Note: the PDK is modified. The flow below ran on ASAP7 with modified .lib files, in which the cells' delays, pin capacitances and power were randomly rescaled. The results are therefore not those of the original ASAP7. The other PDK files (.lef, .gds, wire RC) are unchanged.

`src/rtl/div64by32.sv`:
```
// Sequential restoring divider: 64-bit dividend / 32-bit divisor, one quotient bit per clock.
// Optional macro DIV64_DBZ_FLAG_EN adds the dbz port and a short divide-by-zero path.
module div64by32 (
  input  logic        clk,
  input  logic        reset,
  input  logic        start,
  input  logic [63:0] dividend,
  input  logic [31:0] divisor,
  output logic        busy,
  output logic        done,
  output logic [63:0] quotient,
`ifdef DIV64_DBZ_FLAG_EN
  output logic [31:0] remainder,
  output logic        dbz
`else
  output logic [31:0] remainder
`endif
);

  typedef enum logic [1:0] {StIdle, StRun, StDone} state_e;

  state_e      state_q, state_d;
  logic [63:0] d_q;
  logic [31:0] p_q;
  logic [31:0] dvsr_q;
  logic [5:0]  cnt_q;

  logic [32:0] p_shift;
  logic [31:0] p_diff;
  logic [31:0] p_next;
  logic [63:0] d_next;
  logic        ge;
  logic        dbz_fast;
  logic        finish;

  // Partial remainder is stored as 32 bits: bit 32 of P' only matters for the compare
  // and never feeds back, since only P'[31:0] is shifted into the next iteration.
  assign p_shift = {p_q, d_q[63]};
  assign ge      = p_shift >= {1'b0, dvsr_q};
  assign p_diff  = p_shift[31:0] - dvsr_q;
  assign p_next  = ge ? p_diff : p_shift[31:0];
  assign d_next  = {d_q[62:0], ge};

`ifdef DIV64_DBZ_FLAG_EN
  assign dbz_fast = (dvsr_q == 32'd0);
`else
  assign dbz_fast = 1'b0;
`endif

  assign finish = (cnt_q == 6'd63) || dbz_fast;

  always_ff @(posedge clk) begin
    if (reset) begin
      state_q <= StIdle;
    end else begin
      state_q <= state_d;
    end
  end

  always_comb begin
    state_d = state_q;
    unique case (state_q)
      StIdle:  if (start) state_d = StRun;
      StRun:   if (finish) state_d = StDone;
      StDone:  state_d = StIdle;
      default: state_d = StIdle;
    endcase
  end

  always_comb begin
    busy = (state_q == StRun);
    done = (state_q == StDone);
  end

  always_ff @(posedge clk) begin
    if (reset) begin
      d_q       <= '0;
      p_q       <= '0;
      dvsr_q    <= '0;
      cnt_q     <= '0;
      quotient  <= '0;
      remainder <= '0;
`ifdef DIV64_DBZ_FLAG_EN
      dbz       <= 1'b0;
`endif
    end else begin
      unique case (state_q)
        StIdle: begin
          if (start) begin
            d_q    <= dividend;
            dvsr_q <= divisor;
            p_q    <= '0;
            cnt_q  <= '0;
`ifdef DIV64_DBZ_FLAG_EN
            dbz    <= 1'b0;
`endif
          end
        end
        StRun: begin
          d_q   <= d_next;
          p_q   <= p_next;
          cnt_q <= cnt_q + 6'd1;
          if (finish) begin
            // Zero divisor short path: d_q still holds the untouched dividend here.
            if (dbz_fast) begin
              quotient  <= '1;
              remainder <= d_q[31:0];
            end else begin
              quotient  <= d_next;
              remainder <= p_next;
            end
`ifdef DIV64_DBZ_FLAG_EN
            dbz <= dbz_fast;
`endif
          end
        end
        default: ;
      endcase
    end
  end

endmodule

```
`config.mk`:
```
export PLATFORM = asap7
export DESIGN_NAME = div64by32
export DESIGN_NICKNAME = d
export VERILOG_FILES = /design/src/rtl/div64by32.sv
export SDC_FILE = /design/constraint.sdc
export NUM_CORES = 1
export LEC_CHECK = 0
export BUFFER_PORTS_ARGS = -buffer_cell BUFx2_ASAP7_75t_R
export CORE_ASPECT_RATIO = 0.5
export CORE_MARGIN = 0.5
export CORE_UTILIZATION = 29
export CORNER = TC
export DETAILED_ROUTE_END_ITERATION = 7
export SLEW_MARGIN = 30
export SYNTH_ARGS = -nofsm -noshare
export SYNTH_HDL_FRONTEND = slang
export SYNTH_SLANG_ARGS = --single-unit
export TC_NLDM_LIB_FILES = /design/modified/asap7sc7p5t_AO_RVT_TT_nldm_211120.lib /design/modified/asap7sc7p5t_INVBUF_RVT_TT_nldm_220122.lib /design/modified/asap7sc7p5t_OA_RVT_TT_nldm_211120.lib /design/modified/asap7sc7p5t_SIMPLE_RVT_TT_nldm_211120.lib /design/modified/asap7sc7p5t_SEQ_RVT_TT_nldm_220123.lib
export TNS_END_PERCENT = 10
```
`constraint.sdc`:
```
# times in ps, capacitances in fF
create_clock -name clk -period 945 [get_ports clk]
set_input_delay 283.5 -clock clk [delete_from_list [all_inputs] [get_ports clk]]
set_output_delay 283.5 -clock clk [all_outputs]
set_load 2 [all_outputs]
```
`asap7_excerpts/config.mk`:
```
# Excerpt of asap7/config.mk
# A value set with ?= is a default, which the design's own settings replace.
export DONT_USE_CELLS          = *x1p*_ASAP7* *xp*_ASAP7*
export DONT_USE_CELLS          += SDF* ICG*
export PLACE_DENSITY ?= 0.60
export MIN_ROUTING_LAYER       ?= M2
export MIN_CLK_ROUTING_LAYER   ?= M4
export MAX_ROUTING_LAYER       ?= M7
```
`asap7_excerpts/tech.lef`:
```
# Excerpt of asap7/lef/asap7_tech_1x_201209.lef
LAYER M1
  TYPE ROUTING ;
  DIRECTION VERTICAL ;
  PITCH 0.036 ;
  WIDTH 0.018 ;
END M1
LAYER M2
  TYPE ROUTING ;
  DIRECTION HORIZONTAL ;
  WIDTH 0.018 ;
  PITCH 0.045 0.036 ;
END M2
LAYER M3
  TYPE ROUTING ;
  DIRECTION VERTICAL ;
  PITCH 0.036 ;
  WIDTH 0.018 ;
END M3
LAYER M4
  TYPE ROUTING ;
  DIRECTION HORIZONTAL ;
  PITCH 0.048 ;
  WIDTH 0.024 ;
END M4
LAYER M5
  TYPE ROUTING ;
  DIRECTION VERTICAL ;
  PITCH 0.048 ;
  WIDTH 0.024 ;
END M5
LAYER M6
  TYPE ROUTING ;
  DIRECTION HORIZONTAL ;
  PITCH 0.064 ;
  WIDTH 0.032 ;
END M6
LAYER M7
  TYPE ROUTING ;
  DIRECTION VERTICAL ;
  PITCH 0.064 ;
  WIDTH 0.032 ;
  TYPE ROUTING ;
  DIRECTION VERTICAL ;
END M7
# Excerpt of asap7/lef/asap7sc7p5t_28_R_1x_220121a.lef
SITE asap7sc7p5t
  CLASS CORE ;
  SIZE 0.054 BY 0.270 ;
END asap7sc7p5t
```
`asap7_excerpts/setRC.tcl`:
```
# Excerpt of asap7/setRC.tcl
# Resistance in kohm and capacitance in fF, per um of wire. Final timing uses extracted values instead.
set_layer_rc -layer M2 -resistance 4.62311E-02 -capacitance 1.84542E-01
set_layer_rc -layer M3 -resistance 3.63251E-02 -capacitance 1.53955E-01
set_layer_rc -layer M4 -resistance 2.03083E-02 -capacitance 1.89434E-01
set_layer_rc -layer M5 -resistance 1.93005E-02 -capacitance 1.71593E-01
set_layer_rc -layer M6 -resistance 1.18619E-02 -capacitance 1.76146E-01
set_layer_rc -layer M7 -resistance 1.25311E-02 -capacitance 1.47030E-01
set_wire_rc -signal -resistance 3.23151E-02 -capacitance 1.73323E-01
set_wire_rc -clock -resistance 5.13971E-02 -capacitance 1.44549E-01
```
`asap7_excerpts/modified/cells.lib`:
```
/* modified .lib: these are not the original PDK's values */
/* Excerpt of the modified library that the flow read. Cells: for some kinds of gate, the type with
   the most total area after synthesis of the first run. Some cells of the worst setup path after
   synthesis of the first run are included. Delay tables are given for some arcs of that path, cut
   to the rows and columns near its slews and loads. Of an arc's conditions, only those that set its
   delay on the path are kept. The other tables are samples, cut to their first index points. All
   files have the units and conditions of the first. Everything else is left out. */
/* /design/modified/asap7sc7p5t_AO_RVT_TT_nldm_211120.lib (modified) */
library (asap7sc7p5t_AO_RVT_TT_nldm_211120) {
  delay_model : table_lookup;
  capacitive_load_unit (1,ff);
  leakage_power_unit : "1pW";
  time_unit : "1ps";
  voltage_unit : "1V";
  input_threshold_pct_fall : 50;
  input_threshold_pct_rise : 50;
  nom_voltage : 0.7;
  output_threshold_pct_fall : 50;
  output_threshold_pct_rise : 50;
  slew_lower_threshold_pct_fall : 10;
  slew_lower_threshold_pct_rise : 10;
  slew_upper_threshold_pct_fall : 90;
  slew_upper_threshold_pct_rise : 90;
  lu_table_template (delay_template_7x7_x1) {
    variable_1 : input_net_transition;
    variable_2 : total_output_net_capacitance;
  }
  cell (AOI211x1_ASAP7_75t_R) {
    area : 0.17496;
    leakage_power () {
      value : 118.627;
    }
    pin (Y) {
      direction : output;
      function : "(!A1 * !B * !C) + (!A2 * !B * !C)";
      timing () {
        related_pin : "A1";
        timing_sense : negative_unate;
        timing_type : combinational;
        cell_rise (delay_template_7x7_x1) {
          index_1 ("5, 10");
          index_2 ("0.72, 1.44");
          values ( \
            "11.4252, 15.034", \
            "12.5458, 16.1643" \
          );
        }
      }
    }
    pin (A1) {
      direction : input;
      capacitance : 0.977409;
      rise_capacitance : 0.9679;
      fall_capacitance : 0.977409;
    }
    pin (A2) {
      direction : input;
      capacitance : 1.07702;
      rise_capacitance : 1.05824;
      fall_capacitance : 1.07702;
    }
    pin (B) {
      direction : input;
      capacitance : 1.048;
      rise_capacitance : 1.03169;
      fall_capacitance : 1.048;
    }
    pin (C) {
      direction : input;
      capacitance : 1.14739;
      rise_capacitance : 1.14739;
      fall_capacitance : 1.14658;
    }
  }
}
/* /design/modified/asap7sc7p5t_INVBUF_RVT_TT_nldm_220122.lib (modified) */
library (asap7sc7p5t_INVBUF_RVT_TT_nldm_211120) {
  lu_table_template (delay_template_7x7_x1) {
    variable_1 : input_net_transition;
    variable_2 : total_output_net_capacitance;
  }
  cell (BUFx2_ASAP7_75t_R) {
    area : 0.0729;
    leakage_power () {
      value : 234.653;
    }
    pin (Y) {
      direction : output;
      function : "A";
      timing () {
        related_pin : "A";
        timing_sense : positive_unate;
        timing_type : combinational;
        cell_fall (delay_template_7x7_x1) {
          index_1 ("5, 10, 20, 40");
          index_2 ("1.44, 2.88, 5.76, 11.52");
          values ( \
            "11.2661, 13.1258, 16.3361, 22.2398", \
            "12.2941, 14.1671, 17.3777, 23.2817", \
            "14.5389, 16.3597, 19.5295, 25.4957", \
            "18.4655, 20.3872, 23.6105, 29.5383" \
          );
        }
      }
    }
    pin (A) {
      direction : input;
      capacitance : 0.518251;
      rise_capacitance : 0.518251;
      fall_capacitance : 0.518203;
    }
  }
  cell (INVx1_ASAP7_75t_R) {
    area : 0.04374;
    leakage_power () {
      value : 115.107;
    }
    pin (Y) {
      direction : output;
      function : "!A";
      timing () {
        related_pin : "A";
        timing_sense : negative_unate;
        timing_type : combinational;
        cell_fall (delay_template_7x7_x1) {
          index_1 ("5, 10");
          index_2 ("0.72, 1.44");
          values ( \
            "6.06523, 8.48018", \
            "7.79015, 10.2612" \
          );
        }
      }
    }
    pin (A) {
      direction : input;
      capacitance : 0.719116;
      rise_capacitance : 0.719116;
      fall_capacitance : 0.718791;
    }
  }
}
/* /design/modified/asap7sc7p5t_OA_RVT_TT_nldm_211120.lib (modified) */
library (asap7sc7p5t_OA_RVT_TT_nldm_211120) {
  lu_table_template (delay_template_7x7_x1) {
    variable_1 : input_net_transition;
    variable_2 : total_output_net_capacitance;
  }
  power_lut_template (power_template_7x7_x1) {
    variable_1 : input_transition_time;
    variable_2 : total_output_net_capacitance;
  }
  cell (OA211x2_ASAP7_75t_R) {
    area : 0.11664;
    leakage_power () {
      value : 263.02;
    }
    pin (Y) {
      direction : output;
      function : "(A1 * B * C) + (A2 * B * C)";
      timing () {
        related_pin : "B";
        timing_sense : positive_unate;
        timing_type : combinational;
        when : "(A1 * !A2 * C)";
        cell_rise (delay_template_7x7_x1) {
          index_1 ("10, 20, 40");
          index_2 ("1.44, 2.88, 5.76");
          values ( \
            "30.9756, 35.5318, 43.1464", \
            "33.6065, 38.1605, 45.7677", \
            "38.8027, 43.2728, 50.9233" \
          );
        }
      }
      internal_power () {
        related_pin : "C";
        when : "(!A1 * A2 * B)";
        rise_power (power_template_7x7_x1) {
          index_1 ("5, 10, 20");
          index_2 ("1.44, 2.88");
          values ( \
            "0.176977, 0.182791", \
            "0.175124, 0.181068", \
            "0.173804, 0.179292" \
          );
        }
      }
    }
    pin (A1) {
      direction : input;
      capacitance : 0.497854;
      rise_capacitance : 0.492785;
      fall_capacitance : 0.497854;
    }
    pin (A2) {
      direction : input;
      capacitance : 0.527246;
      rise_capacitance : 0.526984;
      fall_capacitance : 0.527246;
    }
    pin (B) {
      direction : input;
      capacitance : 0.401688;
      rise_capacitance : 0.401688;
      fall_capacitance : 0.3953;
    }
    pin (C) {
      direction : input;
      capacitance : 0.412543;
      rise_capacitance : 0.412543;
      fall_capacitance : 0.403773;
    }
  }
}
/* /design/modified/asap7sc7p5t_SIMPLE_RVT_TT_nldm_211120.lib (modified) */
library (asap7sc7p5t_SIMPLE_RVT_TT_nldm_211120) {
  lu_table_template (delay_template_7x7_x1) {
    variable_1 : input_net_transition;
    variable_2 : total_output_net_capacitance;
  }
  power_lut_template (power_template_7x7_x1) {
    variable_1 : input_transition_time;
    variable_2 : total_output_net_capacitance;
  }
  cell (AND2x2_ASAP7_75t_R) {
    area : 0.08748;
    leakage_power () {
      value : 317.546;
    }
    pin (Y) {
      direction : output;
      function : "(A * B)";
      timing () {
        related_pin : "A";
        timing_sense : positive_unate;
        timing_type : combinational;
        cell_rise (delay_template_7x7_x1) {
          index_1 ("5, 10");
          index_2 ("1.44, 2.88, 5.76");
          values ( \
            "11.9692, 14.1763, 18.0109", \
            "12.7153, 14.9157, 18.7651" \
          );
        }
      }
    }
    pin (A) {
      direction : input;
      capacitance : 0.565491;
      rise_capacitance : 0.565491;
      fall_capacitance : 0.550021;
    }
    pin (B) {
      direction : input;
      capacitance : 0.615797;
      rise_capacitance : 0.615449;
      fall_capacitance : 0.615797;
    }
  }
  cell (MAJx2_ASAP7_75t_R) {
    area : 0.13122;
    leakage_power () {
      value : 269.398;
    }
    pin (Y) {
      direction : output;
      function : "(A * B) + (A * C) + (B * C)";
      timing () {
        related_pin : "A";
        timing_sense : positive_unate;
        timing_type : combinational;
        cell_rise (delay_template_7x7_x1) {
          index_1 ("5, 10, 20");
          index_2 ("1.44, 2.88");
          values ( \
            "22.4607, 26.4463", \
            "23.9896, 27.9673", \
            "27.3423, 31.3044" \
          );
        }
      }
    }
    pin (A) {
      direction : input;
      capacitance : 0.603594;
      rise_capacitance : 0.603227;
      fall_capacitance : 0.603594;
    }
    pin (B) {
      direction : input;
      capacitance : 1.13899;
      rise_capacitance : 1.12996;
      fall_capacitance : 1.13899;
    }
    pin (C) {
      direction : input;
      capacitance : 0.9686;
      rise_capacitance : 0.9686;
      fall_capacitance : 0.96776;
    }
  }
  cell (NAND2x1_ASAP7_75t_R) {
    area : 0.08748;
    leakage_power () {
      value : 146.889;
    }
    pin (Y) {
      direction : output;
      function : "(!A) + (!B)";
      timing () {
        related_pin : "B";
        timing_sense : negative_unate;
        timing_type : combinational;
        cell_rise (delay_template_7x7_x1) {
          index_1 ("20, 40, 80");
          index_2 ("0.72, 1.44, 2.88");
          values ( \
            "9.84822, 12.4171, 16.7621", \
            "13.1542, 16.6591, 22.1158", \
            "17.873, 22.7154, 30.1076" \
          );
        }
      }
      internal_power () {
        related_pin : "B";
        rise_power (power_template_7x7_x1) {
          index_1 ("5, 10");
          index_2 ("0.72, 1.44, 2.88");
          values ( \
            "0.217162, 0.225801, 0.232798", \
            "0.208619, 0.215387, 0.223216" \
          );
        }
      }
    }
    pin (A) {
      direction : input;
      capacitance : 1.39616;
      rise_capacitance : 1.39616;
      fall_capacitance : 1.3451;
    }
    pin (B) {
      direction : input;
      capacitance : 1.39637;
      rise_capacitance : 1.39427;
      fall_capacitance : 1.39637;
    }
  }
  cell (NOR2x1_ASAP7_75t_R) {
    area : 0.08748;
    leakage_power () {
      value : 133.762;
    }
    pin (Y) {
      direction : output;
      function : "(!A * !B)";
      timing () {
        related_pin : "A";
        timing_sense : negative_unate;
        timing_type : combinational;
        cell_rise (delay_template_7x7_x1) {
          index_1 ("5, 10, 20");
          index_2 ("0.72, 1.44, 2.88");
          values ( \
            "10.3507, 13.4797, 19.6439", \
            "12.0276, 15.1813, 21.3775", \
            "14.69, 18.1993, 24.4288" \
          );
        }
      }
    }
    pin (A) {
      direction : input;
      capacitance : 1.00136;
      rise_capacitance : 0.963743;
      fall_capacitance : 1.00136;
    }
    pin (B) {
      direction : input;
      capacitance : 1.01718;
      rise_capacitance : 1.01718;
      fall_capacitance : 1.01471;
    }
  }
  cell (OR3x1_ASAP7_75t_R) {
    area : 0.08748;
    leakage_power () {
      value : 190.658;
    }
    pin (Y) {
      direction : output;
      function : "(A) + (B) + (C)";
      timing () {
        related_pin : "C";
        timing_sense : positive_unate;
        timing_type : combinational;
        cell_fall (delay_template_7x7_x1) {
          index_1 ("5, 10");
          index_2 ("0.72, 1.44");
          values ( \
            "18.1744, 20.4982", \
            "18.8981, 21.236" \
          );
        }
      }
    }
    pin (A) {
      direction : input;
      capacitance : 0.644745;
      rise_capacitance : 0.644745;
      fall_capacitance : 0.642459;
    }
    pin (B) {
      direction : input;
      capacitance : 0.602838;
      rise_capacitance : 0.5905;
      fall_capacitance : 0.602838;
    }
    pin (C) {
      direction : input;
      capacitance : 0.603149;
      rise_capacitance : 0.589661;
      fall_capacitance : 0.603149;
    }
  }
  cell (XNOR2x2_ASAP7_75t_R) {
    area : 0.16038;
    leakage_power () {
      value : 482.535;
    }
    pin (Y) {
      direction : output;
      function : "(A * B) + (!A * !B)";
      timing () {
        related_pin : "A";
        timing_sense : positive_unate;
        timing_type : combinational;
        when : "B";
        cell_rise (delay_template_7x7_x1) {
          index_1 ("5, 10");
          index_2 ("1.44, 2.88");
          values ( \
            "18.0987, 21.1532", \
            "19.053, 22.107" \
          );
        }
      }
    }
    pin (A) {
      direction : input;
      capacitance : 1.18664;
      rise_capacitance : 1.18144;
      fall_capacitance : 1.18664;
    }
    pin (B) {
      direction : input;
      capacitance : 1.14722;
      rise_capacitance : 1.14722;
      fall_capacitance : 1.01964;
    }
  }
}
/* /design/modified/asap7sc7p5t_SEQ_RVT_TT_nldm_220123.lib (modified) */
library (asap7sc7p5t_SEQ_RVT_TT_nldm_220123) {
  lu_table_template (delay_template_7x7) {
    variable_1 : input_net_transition;
    variable_2 : total_output_net_capacitance;
  }
  power_lut_template (passive_power_template_7x1) {
    variable_1 : input_transition_time;
  }
  cell (DFFHQNx1_ASAP7_75t_R) {
    area : 0.2916;
    leakage_power () {
      value : 441.095;
    }
    pin (QN) {
      direction : output;
      function : "IQN";
      timing () {
        related_pin : "CLK";
        timing_sense : non_unate;
        timing_type : rising_edge;
        cell_rise (delay_template_7x7) {
          index_1 ("5, 10");
          index_2 ("0.72, 1.44, 2.88");
          values ( \
            "39.3839, 43.4771, 50.1437", \
            "40.8335, 44.9313, 51.5994" \
          );
        }
      }
    }
    pin (CLK) {
      direction : input;
      capacitance : 0.659883;
      rise_capacitance : 0.659509;
      fall_capacitance : 0.659883;
      internal_power () {
        when : "(!D * !QN)";
        fall_power (passive_power_template_7x1) {
          index_1 ("5, 10, 20");
          values ( \
            "0.464808, 0.462028, 0.45725" \
          );
        }
      }
    }
    pin (D) {
      direction : input;
      capacitance : 0.776763;
      rise_capacitance : 0.776763;
      fall_capacitance : 0.772431;
    }
    ff (IQN,IQNN) {
      clocked_on : "CLK";
      next_state : "!D";
    }
  }
}
```
Results with the modified .lib:
======== Word level (Yosys, flattened, before mapping) ========
Index checks and enable logic that the tools add are counted.
storage, ports and cells
  bits in registers ....................... 232
  input bits .............................. 99
  output and inout bits ................... 98
  word-level logic and storage cells ...... 31
operators by class
  add/subtract/negate cells ............... 2
  order comparisons ....................... 1
  equality and inequality tests ........... 5
  mux-type cells .......................... 10
  reduce and logical (&&, ||, !) cells .... 6
operator list
  kind                                                   count
  one-hot mux 64 bit (2 select lines)                    1
  two-way mux 32 bit                                     2
  two-way mux 64 bit                                     1
  one-hot mux 32 bit (2 select lines)                    1
  greater-or-equal comparator 33 x 32 -> 1 bit           1
  subtractor 32 bit                                      1
  one-hot mux 6 bit (2 select lines)                     1
  AND reduction 2 bit                                    4
  adder 6 x 1 -> 6 bit, second input constant            1
  equality test 6 bit, second input constant             1
  two-way mux 6 bit                                      1
  two-way mux 2 bit                                      2
  one-hot mux 2 bit (2 select lines)                     1
  equality test 2 x 1 -> 1 bit, second input constant    1
  equality test 2 bit, second input constant             1
  zero test 2 bit                                        1
  inequality test 2 x 1 -> 1 bit, second input constant  1
  inequality test 2 bit, second input constant           1
  nonzero test 2 bit                                     1

======== Longest topological paths before layout ========
Gate-level depths: netlist of the first run.
  depth after elaboration ................. 3
  gate-level depth with buffers ........... 13
  depth with buffers taken out ............ 11

======== Worst setup path after synthesis of the first run ========
OpenSTA, ideal clock, no wires.
  path kind ............................... input port to flip-flop
  from .................................... input start
  to ...................................... register dvsr_q[28]
  setup time .............................. 17.2 ps
  arrival time ............................ 405.2 ps
  required time ........................... 927.8 ps
  setup slack ............................. 522.6 ps
  stages on the path ...................... 7
  path buffers ............................ 3
  cells stage by stage .................... INVx1 -> OR3x1 -> BUFx2 -> BUFx2 -> BUFx2 -> NAND2x1 -> OA211x2
on the way
  word-level cells in the longest chain between the ends .. 1
RTL lines
  element                               line  source
  start: declaration                    6     input logic start,
  AND reduction 2 bit (no source line)  --
  end signal: assignment                91    dvsr_q <= divisor;
  end: declaration                      25    logic [31:0] dvsr_q;
No other way between the ends.
A chain may end at the register's enable or synchronous reset.

======== Final worst setup path of the first run ========
  from .................................... register state_q[0]
  to ...................................... output busy
on the way
  word-level cells in the longest chain between the ends .. 1
RTL lines
  element                       line  source
  start: declaration            22    state_e state_q, state_d;
  start signal: assignment      54    state_q <= StIdle;
  start signal: assignment      56    state_q <= state_d;
  equality test 2 x 1 -> 1 bit  71    busy = (state_q == StRun);
  end: declaration              9     output logic busy,
No other way between the ends.

======== Cells and area after synthesis of the first run, for the excerpt's cell types ========
cells by type
  library cell      count  area (um^2)
  DFFHQNx1          232    67.651
  OA211x2           188    21.928
  NAND2x1           194    16.971
  AOI211x1          67     11.722
  BUFx2             117    8.529
  INVx1             161    7.042
  XNOR2x2           40     6.415
  AND2x2            70     6.124
  NOR2x1            51     4.461
  OR3x1             50     4.374
  MAJx2             9      1.181
  other types (39)  396    46.918
  all cells         1575   203.318

======== Worst setup path after synthesis of the first run, arc by arc ========
OpenSTA, ideal clock, no wires.
start of the path
  path kind ............................... input port to flip-flop
  input arrival ........................... 283.5 ps
arcs
  library cell  timing arc  edges         input slew (ps)  load (fF)  cell delay (ps)
  INVx1         A -> Y      rise -> fall  0.0              1.28       6.2
  OR3x1         C -> Y      fall -> fall  9.7              0.52       18.2
  BUFx2         A -> Y      fall -> fall  6.9              1.55       11.8
  BUFx2         A -> Y      fall -> fall  6.1              9.60       20.5
  BUFx2         A -> Y      fall -> fall  22.1             11.36      25.7
  NAND2x1       B -> Y      fall -> rise  25.6             0.40       9.5
  OA211x2       B -> Y      rise -> rise  13.4             0.78       29.8
end of the path
  arrival time ............................ 405.2 ps
  required time ........................... 927.8 ps
  setup slack ............................. 522.6 ps

Results with the modified .lib:
==> results.yml, run 1 <==
run_status:
  status: "completed"
pwr:
  p_int_mw: 0.402
  p_switching_mw: 0.230
  peakVddDrop_v: 0.00132
  p_seq_share_pct: 42.5
  leakagePower_nw: 369
  power_frac_clock_pct: 37.6
  switching_share_pct: 36.4
  pwr-share-comb_pct: 19.9
  powerDensity_nw_per_um2: 2870
  power.total_mw: 0.633
clock_network:
  cts_tree: "built"
  cts_inserted_buffers: 17
  cts-root-buf: "BUFx8"
  cts.sinks: 232
  cts_htree_levels: 1
  cts_setup_buffers: 0
  clkLatencyLatePin_ps: 51
  clock_path_buffers: 3
  clk_pin_slew_ps: 11
  cts_resized: 0
  holdBufCountCts: 0
place:
  dp_hpwl_mm: 3.26
  port_buffers: 196
  dp_cells: 1809
  gp_congestion: 0.586
  place_area_um2: 213
drt:
  num_vias: 14800
  wl_mm: 4.67
  wl_m3_mm: 2.25
  dr.first_iter.drc_count: 390
  wl_m4_um: 287
  wl_m2_mm: 1.93
  antenna_left: 0
  wl_per_cell_um: 2.53
  vias_per_cell: 8.03
  drt_first_pass_iters: 6
  drc: 0
final_layout:
  areaGrowthSynthToFinish_pct: 8.56
  nets: 1759
  n_antenna_cell: 0
  design_area_um2: 221
  multi_input_area_um2: 116
  layout-drive-gt1-share_pct: 39.2
  nFillCells: 3211
  register_area_um2: 67.7
  final_cells: 1842
die:
  num_rows: 69
  die_h_um: 19.7
  num_io_pins: 197
  initial_core_util_pct: 29.2
  design.die.area_um2: 758
  die_w_um: 38.4
  coreArea_um2: 696
setup_path:
  arrival_ps: 322
  crit_type: "flip-flop to output pin"
  path_max_fanout: 35
  cp-start-kind: "flip-flop"
  cp.required_ps: 662
  cp-end-kind: "output pin"
sta:
  max-slew-margin-rel_pct: 35.7
  period_needed_ps: 606
  fin_worst_skew_ps: 5.13
  hold-worst-slack_ps: 56.2
  tightest_slew_ps: 206
  rsz0062_at_grt: "false"
  fin_tns_setup_ps: 0
  fmax_mhz: 1650
  slew_viol_final: 0
  finalHoldViolCount: 0
  setup_viol: 0
  fin_crit_sh_pct: 64.1
job:
  drv_cap: 0
logic_synthesis:
  synthFlopType: "DFFHQNx1"
  ys_async_sr_fraction_pct: 0
  synth_area_um2: 203
  synth_seq_cells: 232
  synth.distinct_cells: 50
  syn-instance-count: 1575
  synth-seq-area-share_pct: 33.3
  yosys_warnings: 1
  synth_fp_nets: 1675
  synth_area_per_cell_um2: 0.129
hold_path:
  hold_path_class: "flip-flop to flip-flop"
global_routing:
  grt_max_degree: 189
  grt_first_pass_wirelength_mm: 7.04
  overflow: 0
  first_global_vias: 13200
  grt_usage_pct: 7.16
## cell usage after synthesis (all sizes together) (8+ instances only)
master | count | area share, %
AO21 | 36 | 1.6
OA21 | 40 | 2.0
INV | 169 | 3.7
AND5 | 42 | 2.4
AND3 | 54 | 2.3
XNOR2 | 46 | 3.7
AO31 | 9 | 1.0
DFFHQN | 232 | 33
OAI21 | 8 | 0.46
NAND2 | 194 | 8.3
OR2 | 21 | 0.95
NAND3 | 10 | 0.79
AO221 | 47 | 3.4
NOR2 | 52 | 2.3
BUF | 147 | 5.9
AND2 | 70 | 3.0
OA211 | 188 | 11
XOR2 | 10 | 0.79
AO22 | 10 | 0.65
AO32 | 12 | 0.70
MAJ | 9 | 0.58
OR3 | 50 | 2.2
AOI21 | 12 | 0.69
AOI211 | 67 | 5.8
AND4 | 18 | 0.90
## area by class of cell
class                      instances  share of cell area (%)
clock buffer                      20                    2.43
clock inverter                     9                   0.456
inverter                         169                    3.43
multi-input combinational       1027                    52.6
sequential                       232                    30.6
tap                              173                    2.29
timing repair buffer             212                    8.13
## layout by cell type (no fill, tap or decap), types with 10 or more instances in the layout
master and count:
AND5x1 42, AO32x1 11, DFFHQNx1 232, BUFx2 195, OA21x2 40, AND3x1 54
XOR2x2 10, AOI211x1 67, NAND2x1 194, AO221x1 44, NOR2x1 51, AO21x1 34
BUFx16f 14, AO22x1 10, AND2x2 70, OR3x1 50, AND4x1 18, NAND3x1 10
OR2x2 20, OA211x2 188, AOI21x1 12, XNOR2x2 40, INVx1 161
## per-layer routing
metal  share of wire, %  vias to the layer above  track usage, %
M7                    0                        -               0
M6                    0                        0               0
M5                  4.2                        0            1.71
M4                  6.1                      213            1.36
M3                   48                      722            14.4
M2                   41                     8140            17.2
M1                    -                     5723               -
## cell families (layout without fill, tap and decap cells)
kind of cell | after synthesis | after routing | synth area share, %
and+or+nand+nor | 516 | 516 | 23.5
AOI/OAI and AO/OA | 445 | 445 | 28.5
buffers and inverters | 316 | 410 | 9.62
DFF | 232 | 232 | 33.3
xor gates and xnor gates | 56 | 56 | 4.46
adders and majority gates | 10 | 10 | 0.681
## power groups by stage
stage	registers, mW	logic (mW)	clock network, mW
floorplan	0.267	0.115	0
global placement	0.275	0.123	0
detailed placement	0.274	0.125	0
CTS	0.269	0.125	0.242
global route	0.269	0.132	0.251
finish	0.269	0.126	0.238
## flip-flops by register name, indices dropped and copies added (netlist names)
register,cells
d_q,64
quotient,64
dvsr_q,32
p_q,32
remainder,32
cnt_q,6
state_q,2
## path summary, 6_finish.rpt
| kind | start | to | slack [ps] | cells past startpoint |
|---|---|---|---|---|
| hold / removal | d_q[36] | d_q[36] | 56 | 1 |
| hold reg to reg | d_q[36] | d_q[36] | 56 | 1 |
| setup / recovery | state_q[0] | busy | 339 | 4 |
| setup reg to reg | p_q[1] | remainder[28] | 465 | 8 |
## critical path, cell delays in order, from the launching register on
cell and delay [ps]:
DFFHQNx1 50, INVx1 84, NAND2x1 27, INVx2 75, BUFx2 28
## through the flow
step,util [%],setup WS (ps)
2_1_floorplan,-,523
3_3_place_gp,30.4,395
3_5_place_dp,30.5,392
4_1_cts,31.5,338
5_1_grt,31.7,320
6_report,31.7,339
No activity file was read; power rests on OpenSTA's default activity.
==> run 2: changes to the inputs <==
==> constraint.sdc (replaced) <==
# times in ps, capacitances in fF
create_clock -name clk -period 550 [get_ports clk]
set_input_delay 165 -clock clk [delete_from_list [all_inputs] [get_ports clk]]
set_output_delay 165 -clock clk [all_outputs]
set_load 2 [all_outputs]
Results with the modified .lib:
==> run 2 against run 1 <==
Against the previous run: hold slack hardly changed; sequential cell count stayed put; clock-buffer cell count is 1 lower; global-route usage is 0.10 points higher; sequential power is 71% higher; critical path depth is 4 higher; highest routed layer unchanged; sequential share of layout area is 0.23 points higher; clock skew is 0.35 ps higher; non-clock buffer count is 6 higher.
==> results.yml, run 2 (same netlist as run 1, synthesis figures left out) <==
sta:
  tightest_slew_ps: 186
  max-slew-margin-rel_pct: 41.8
  setup_viol: 0
  hold-worst-slack_ps: 56.1
  rsz0062_at_grt: "false"
  slew_viol_final: 0
  fin_crit_sh_pct: 81.2
  period_needed_ps: 447
  fin_tns_setup_ps: 0
  fmax_mhz: 2240
  fin_worst_skew_ps: 5.47
  finalHoldViolCount: 0
run_status:
  status: "completed"
die:
  num_io_pins: 197
  coreArea_um2: 696
  num_rows: 69
  design.die.area_um2: 758
  initial_core_util_pct: 29.2
  die_h_um: 19.7
  die_w_um: 38.4
global_routing:
  grt_max_degree: 136
  grt_first_pass_wirelength_mm: 7.12
  overflow: 0
  grt_usage_pct: 7.26
  first_global_vias: 13300
final_layout:
  final_cells: 1847
  reg.largest.list: "d_q: 64 flops, quotient: 64 flops"
  layout-drive-gt1-share_pct: 39.4
  nets: 1764
  areaGrowthSynthToFinish_pct: 7.76
  n_antenna_cell: 0
  nFillCells: 3170
  final_cell_mix: "232 x DFFHQNx1, 195 x BUFx2, 194 x NAND2x1"
  final_common_cell: "DFFHQNx1"
clock_network:
  holdBufCountCts: 0
  cts_inserted_buffers: 16
  clock_path_buffers: 3
  cts_htree_levels: 1
  clk_pin_slew_ps: 12
  clkLatencyLatePin_ps: 52
  cts-root-buf: "BUFx8"
  cts.sinks: 232
  cts_setup_buffers: 0
  cts_resized: 0
  cts_tree: "built"
pwr:
  power_frac_clock_pct: 36.9
  leakagePower_nw: 363
  switching_share_pct: 36.2
  p_seq_share_pct: 43.0
  pwr-share-comb_pct: 20.0
  powerDensity_nw_per_um2: 4890
  p_int_mw: 0.683
  p_switching_mw: 0.388
  power.total_mw: 1.07
  peakVddDrop_v: 0.00231
setup_path:
  r2r_slack_ps: 103
  timing.rr.start: "p_q[1]"
  path_max_fanout: 76
  cp-start-kind: "flip-flop"
  worstReg2RegEnd: "remainder[28]"
  startpoint: "p_q[1]"
  cp.required_ps: 594
  crit_type: "flip-flop to flip-flop"
  cp-end-kind: "flip-flop"
  ff2ff_path_depth: 8
  arrival_ps: 491
  endpoint: "remainder[28]"
drt:
  wl_per_cell_um: 2.56
  drt_first_pass_iters: 6
  drc: 0
  wl_m2_mm: 1.94
  wl_m4_um: 296
  wl_m3_mm: 2.33
  antenna_left: 0
  vias_per_cell: 8.02
  num_vias: 14800
  wl_mm: 4.72
  dr.first_iter.drc_count: 437
place:
  gp_congestion: 0.579
  dp_hpwl_mm: 3.44
  port_buffers: 196
  dp_cells: 1819
job:
  drv_cap: 0
hold_path:
  hold_path_class: "flip-flop to flip-flop"
## run 2: cell types whose count changed in the layout (fill, tap and decap cells not counted)
| cell | before | now |
|---|---|---|
| CKINVDCx5p33 | 1 | 0 |
| BUFx12f | 2 | 0 |
| INVx13 | 1 | 0 |
| BUFx12 | 1 | 0 |
| INVx2 | 9 | 11 |
| INVx3 | 3 | 1 |
| INVx5 | 0 | 1 |
| BUFx3 | 6 | 15 |
| BUFx6f | 2 | 6 |
| INVx4 | 3 | 4 |
| BUFx5 | 3 | 2 |
| BUFx24 | 4 | 0 |
## run 2: critical path: stages (launching register included)
cell	delay, ps
DFFHQNx1	79
OA211x2	48
AOI221x1	29
AO21x1	37
AO21x2	33
AO32x1	49
OR2x6	38
OA211x2	72
AO221x2	32
## run 2: worst min-delay path by stage
| stage | endpoint | start | depth (start not counted) |
|---|---|---|---|
| after floorplan | p_q[16] | p_q[16] | 1 |
| after global placement | d_q[25] | d_q[25] | 1 |
| after detailed placement | d_q[10] | d_q[10] | 1 |
| after CTS | d_q[60] | d_q[60] | 1 |
| after global routing | d_q[60] | d_q[60] | 1 |
| final | d_q[14] | d_q[14] | 1 |
## run 2: final cells by class
type / instances / area [µm²] / share of cell area, %
Sequential cell: 232 / 67.7 / 30.9
Timing Repair Buffer: 218 / 16.8 / 7.67
Clock buffer: 19 / 5.25 / 2.40
Tap cell: 173 / 5.04 / 2.30
Multi-Input combinational cell: 1027 / 116 / 53.0
Inverter: 169 / 7.58 / 3.46
Clock inverter: 9 / 0.627 / 0.286
## run 2: layer usage
layer / GRT usage [%] / part of all wire (%) / up-vias
M1: - / - / 5735
M6: 0 / 0 / 0
M5: 1.27 / 3.2 / 0
M2: 17.3 / 41 / 8177
M3: 15.2 / 49 / 695
M4: 1.31 / 6.3 / 198
M7: 0 / 0 / -
## run 2: metrics by stage
stage / utilization [%] / setup slack [ps] / area [µm²]
final: 31.5 / 103 / 219
after global routing: 31.5 / 93.5 / 219
after CTS: 31.5 / 122 / 219
after detailed placement: 30.6 / 123 / 213
after global placement: 30.6 / 128 / 213
after floorplan: - / 163 / 203
## run 2: power by group through the flow
stage	sequential, mW	clock (mW)	combinational (mW)
floorplan	0.458	0	0.197
global placement	0.471	0	0.214
CTS	0.462	0.402	0.215
global route	0.462	0.416	0.225
finish	0.461	0.396	0.215
detailed placement	0.471	0	0.214
==> run 3: changes to the inputs <==
==> constraint.sdc (replaced) <==
# times in ps, capacitances in fF
create_clock -name clk -period 410 [get_ports clk]
set_input_delay 123 -clock clk [delete_from_list [all_inputs] [get_ports clk]]
set_output_delay 123 -clock clk [all_outputs]
set_load 2 [all_outputs]
Results with the modified .lib:
==> run 3 against run 2 <==
Against the previous run: design area is 1.6% higher; non-clock buffer count is 35 higher; first-iteration DRC count is 0.23% lower; register-to-register slack worse by 89 ps; clock skew is 1.1 ps higher; clock power is 36% higher; wire length is 2.9% higher; critical endpoint unchanged.
==> results.yml, run 3 (same netlist as run 1, synthesis figures left out) <==
setup_path:
  r2r_slack_ps: 14
  arrival_ps: 440
  ff2ff_path_depth: 11
  cp-end-kind: "flip-flop"
  cp-start-kind: "flip-flop"
  cp.required_ps: 455
  timing.rr.start: "dvsr_q[0]"
  crit_type: "flip-flop to flip-flop"
  worstReg2RegEnd: "remainder[28]"
  path_max_fanout: 3
hold_path:
  hold_depth: 2
  hold_start: "p_q[1]"
  worstHoldEndpoint: "p_q[1]"
  hold_path_class: "flip-flop to flip-flop"
final_layout:
  areaGrowthSynthToFinish_pct: 9.47
  final_cell_mix: "232 x DFFHQNx1, 195 x BUFx2, 194 x NAND2x1"
  register_area_um2: 67.7
  n_antenna_cell: 0
  nFillCells: 3166
  multi_input_area_um2: 116
  layout-drive-gt1-share_pct: 40.6
  reg.largest.list: "d_q: 64 flops, quotient: 64 flops"
  final_common_cell: "DFFHQNx1"
  nets: 1799
die:
  num_rows: 69
  die_h_um: 19.7
  initial_core_util_pct: 29.2
  num_io_pins: 197
  design.die.area_um2: 758
  coreArea_um2: 696
  die_w_um: 38.4
drt:
  drc: 0
  wl_m2_mm: 1.97
  wl_per_cell_um: 2.58
  wl_m4_um: 321
  wl_m3_mm: 2.38
  dr.first_iter.drc_count: 436
  num_vias: 15000
  vias_per_cell: 7.98
  drt_first_pass_iters: 4
  wl_mm: 4.86
  antenna_left: 0
clock_network:
  cts_setup_buffers: 0
  clock_path_buffers: 3
  cts_htree_levels: 1
  cts_inserted_buffers: 16
  holdBufCountCts: 0
  cts.sinks: 232
  clkLatencyLatePin_ps: 52
  cts_resized: 0
  clk_pin_slew_ps: 13
  cts_tree: "built"
  cts-root-buf: "BUFx8"
place:
  pre_cts_ws_ps: 18.8
  port_buffers: 196
  dp_hpwl_mm: 3.52
  gp_congestion: 0.574
job:
  drv_cap: 0
global_routing:
  use_m2_pct: 17.7
  grt_use_m4_pct: 1.48
  overflow: 0
  grtUsagem3_pct: 15.5
  grt_usage_pct: 7.50
  grt_max_degree: 131
  grt-busiest-layer: "M2"
  first_global_vias: 13500
  grt_first_pass_wirelength_mm: 7.33
sta:
  fin_tns_setup_ps: 0
  slew_viol_final: 0
  max-slew-margin-rel_pct: 35.5
  setup_viol: 0
  hold-worst-slack_ps: 55.0
  rsz0062_at_grt: "false"
  setup_slack_ps: 14.5
  period_needed_ps: 396
  fin_crit_sh_pct: 96.5
  finalHoldViolCount: 0
  fmax_mhz: 2530
  fin_worst_skew_ps: 6.56
  tightest_slew_ps: 206
pwr:
  peakVddDrop_v: 0.00282
  power_frac_clock_pct: 37.1
  p_seq_share_pct: 42.0
  powerDensity_nw_per_um2: 6530
  switching_share_pct: 36.6
  pwr-share-comb_pct: 20.9
  p_switching_mw: 0.532
  leakagePower_nw: 373
  p_int_mw: 0.921
run_status:
  status: "completed"
[run 3: cell count changes in the layout (fill, tap and decap cells not counted), sizes merged]
cell,change
BUF,+34
CKINVDC,+1
[run 3: layout make-up]
class                   instances  area share (%)
clock buffers                  18            2.31
clock inverters                10           0.439
inverters                     169            3.41
multi-input cells            1027            52.2
flip-flops and latches        232            30.4
well taps                     173            2.27
repair buffers                253            9.01
[run 3: power by group through the flow]
stage	combinational [mW]	sequential (mW)	clock (mW)
after CTS	0.305	0.612	0.550
after floorplan	0.264	0.615	0
after detailed placement	0.304	0.624	0
final	0.304	0.610	0.538
after global routing	0.318	0.611	0.568
after global placement	0.303	0.624	0
[run 3: worst max-delay path by stage]
stage	start	to	slack, ps
after floorplan	dvsr_q[0]	remainder[28]	23
after global placement	dvsr_q[0]	remainder[28]	21
after detailed placement	dvsr_q[0]	remainder[28]	19
after CTS	dvsr_q[0]	remainder[28]	16
after global routing	dvsr_q[0]	remainder[28]	4
final	dvsr_q[0]	remainder[28]	14
[run 3: metrics by stage]
step	util (%)	instances	total power, mW	area, µm²
2_1_floorplan	-	1575	0.879	203
3_3_place_gp	31.1	1854	0.927	216
3_5_place_dp	31.1	1854	0.928	216
4_1_cts	32.0	1882	1.47	223
5_1_grt	32.0	1882	1.50	223
6_report	32.0	1882	1.45	223
[run 3: critical path, stage by stage (launching register included)]
cell	delay, ps
DFFHQNx1	45
INVx1	18
AND2x2	15
FAx1	25
MAJx2	39
OA211x2	41
OA21x2	35
OA21x2	32
OA211x2	39
OA21x2	33
OA211x2	36
AO221x2	31
[run 3: metal layers]
layer	part of all wire, %	vias up
M7	0	-
M6	0	0
M5	3.8	0
M4	6.6	223
M3	49	776
M2	41	8220
M1	-	5805
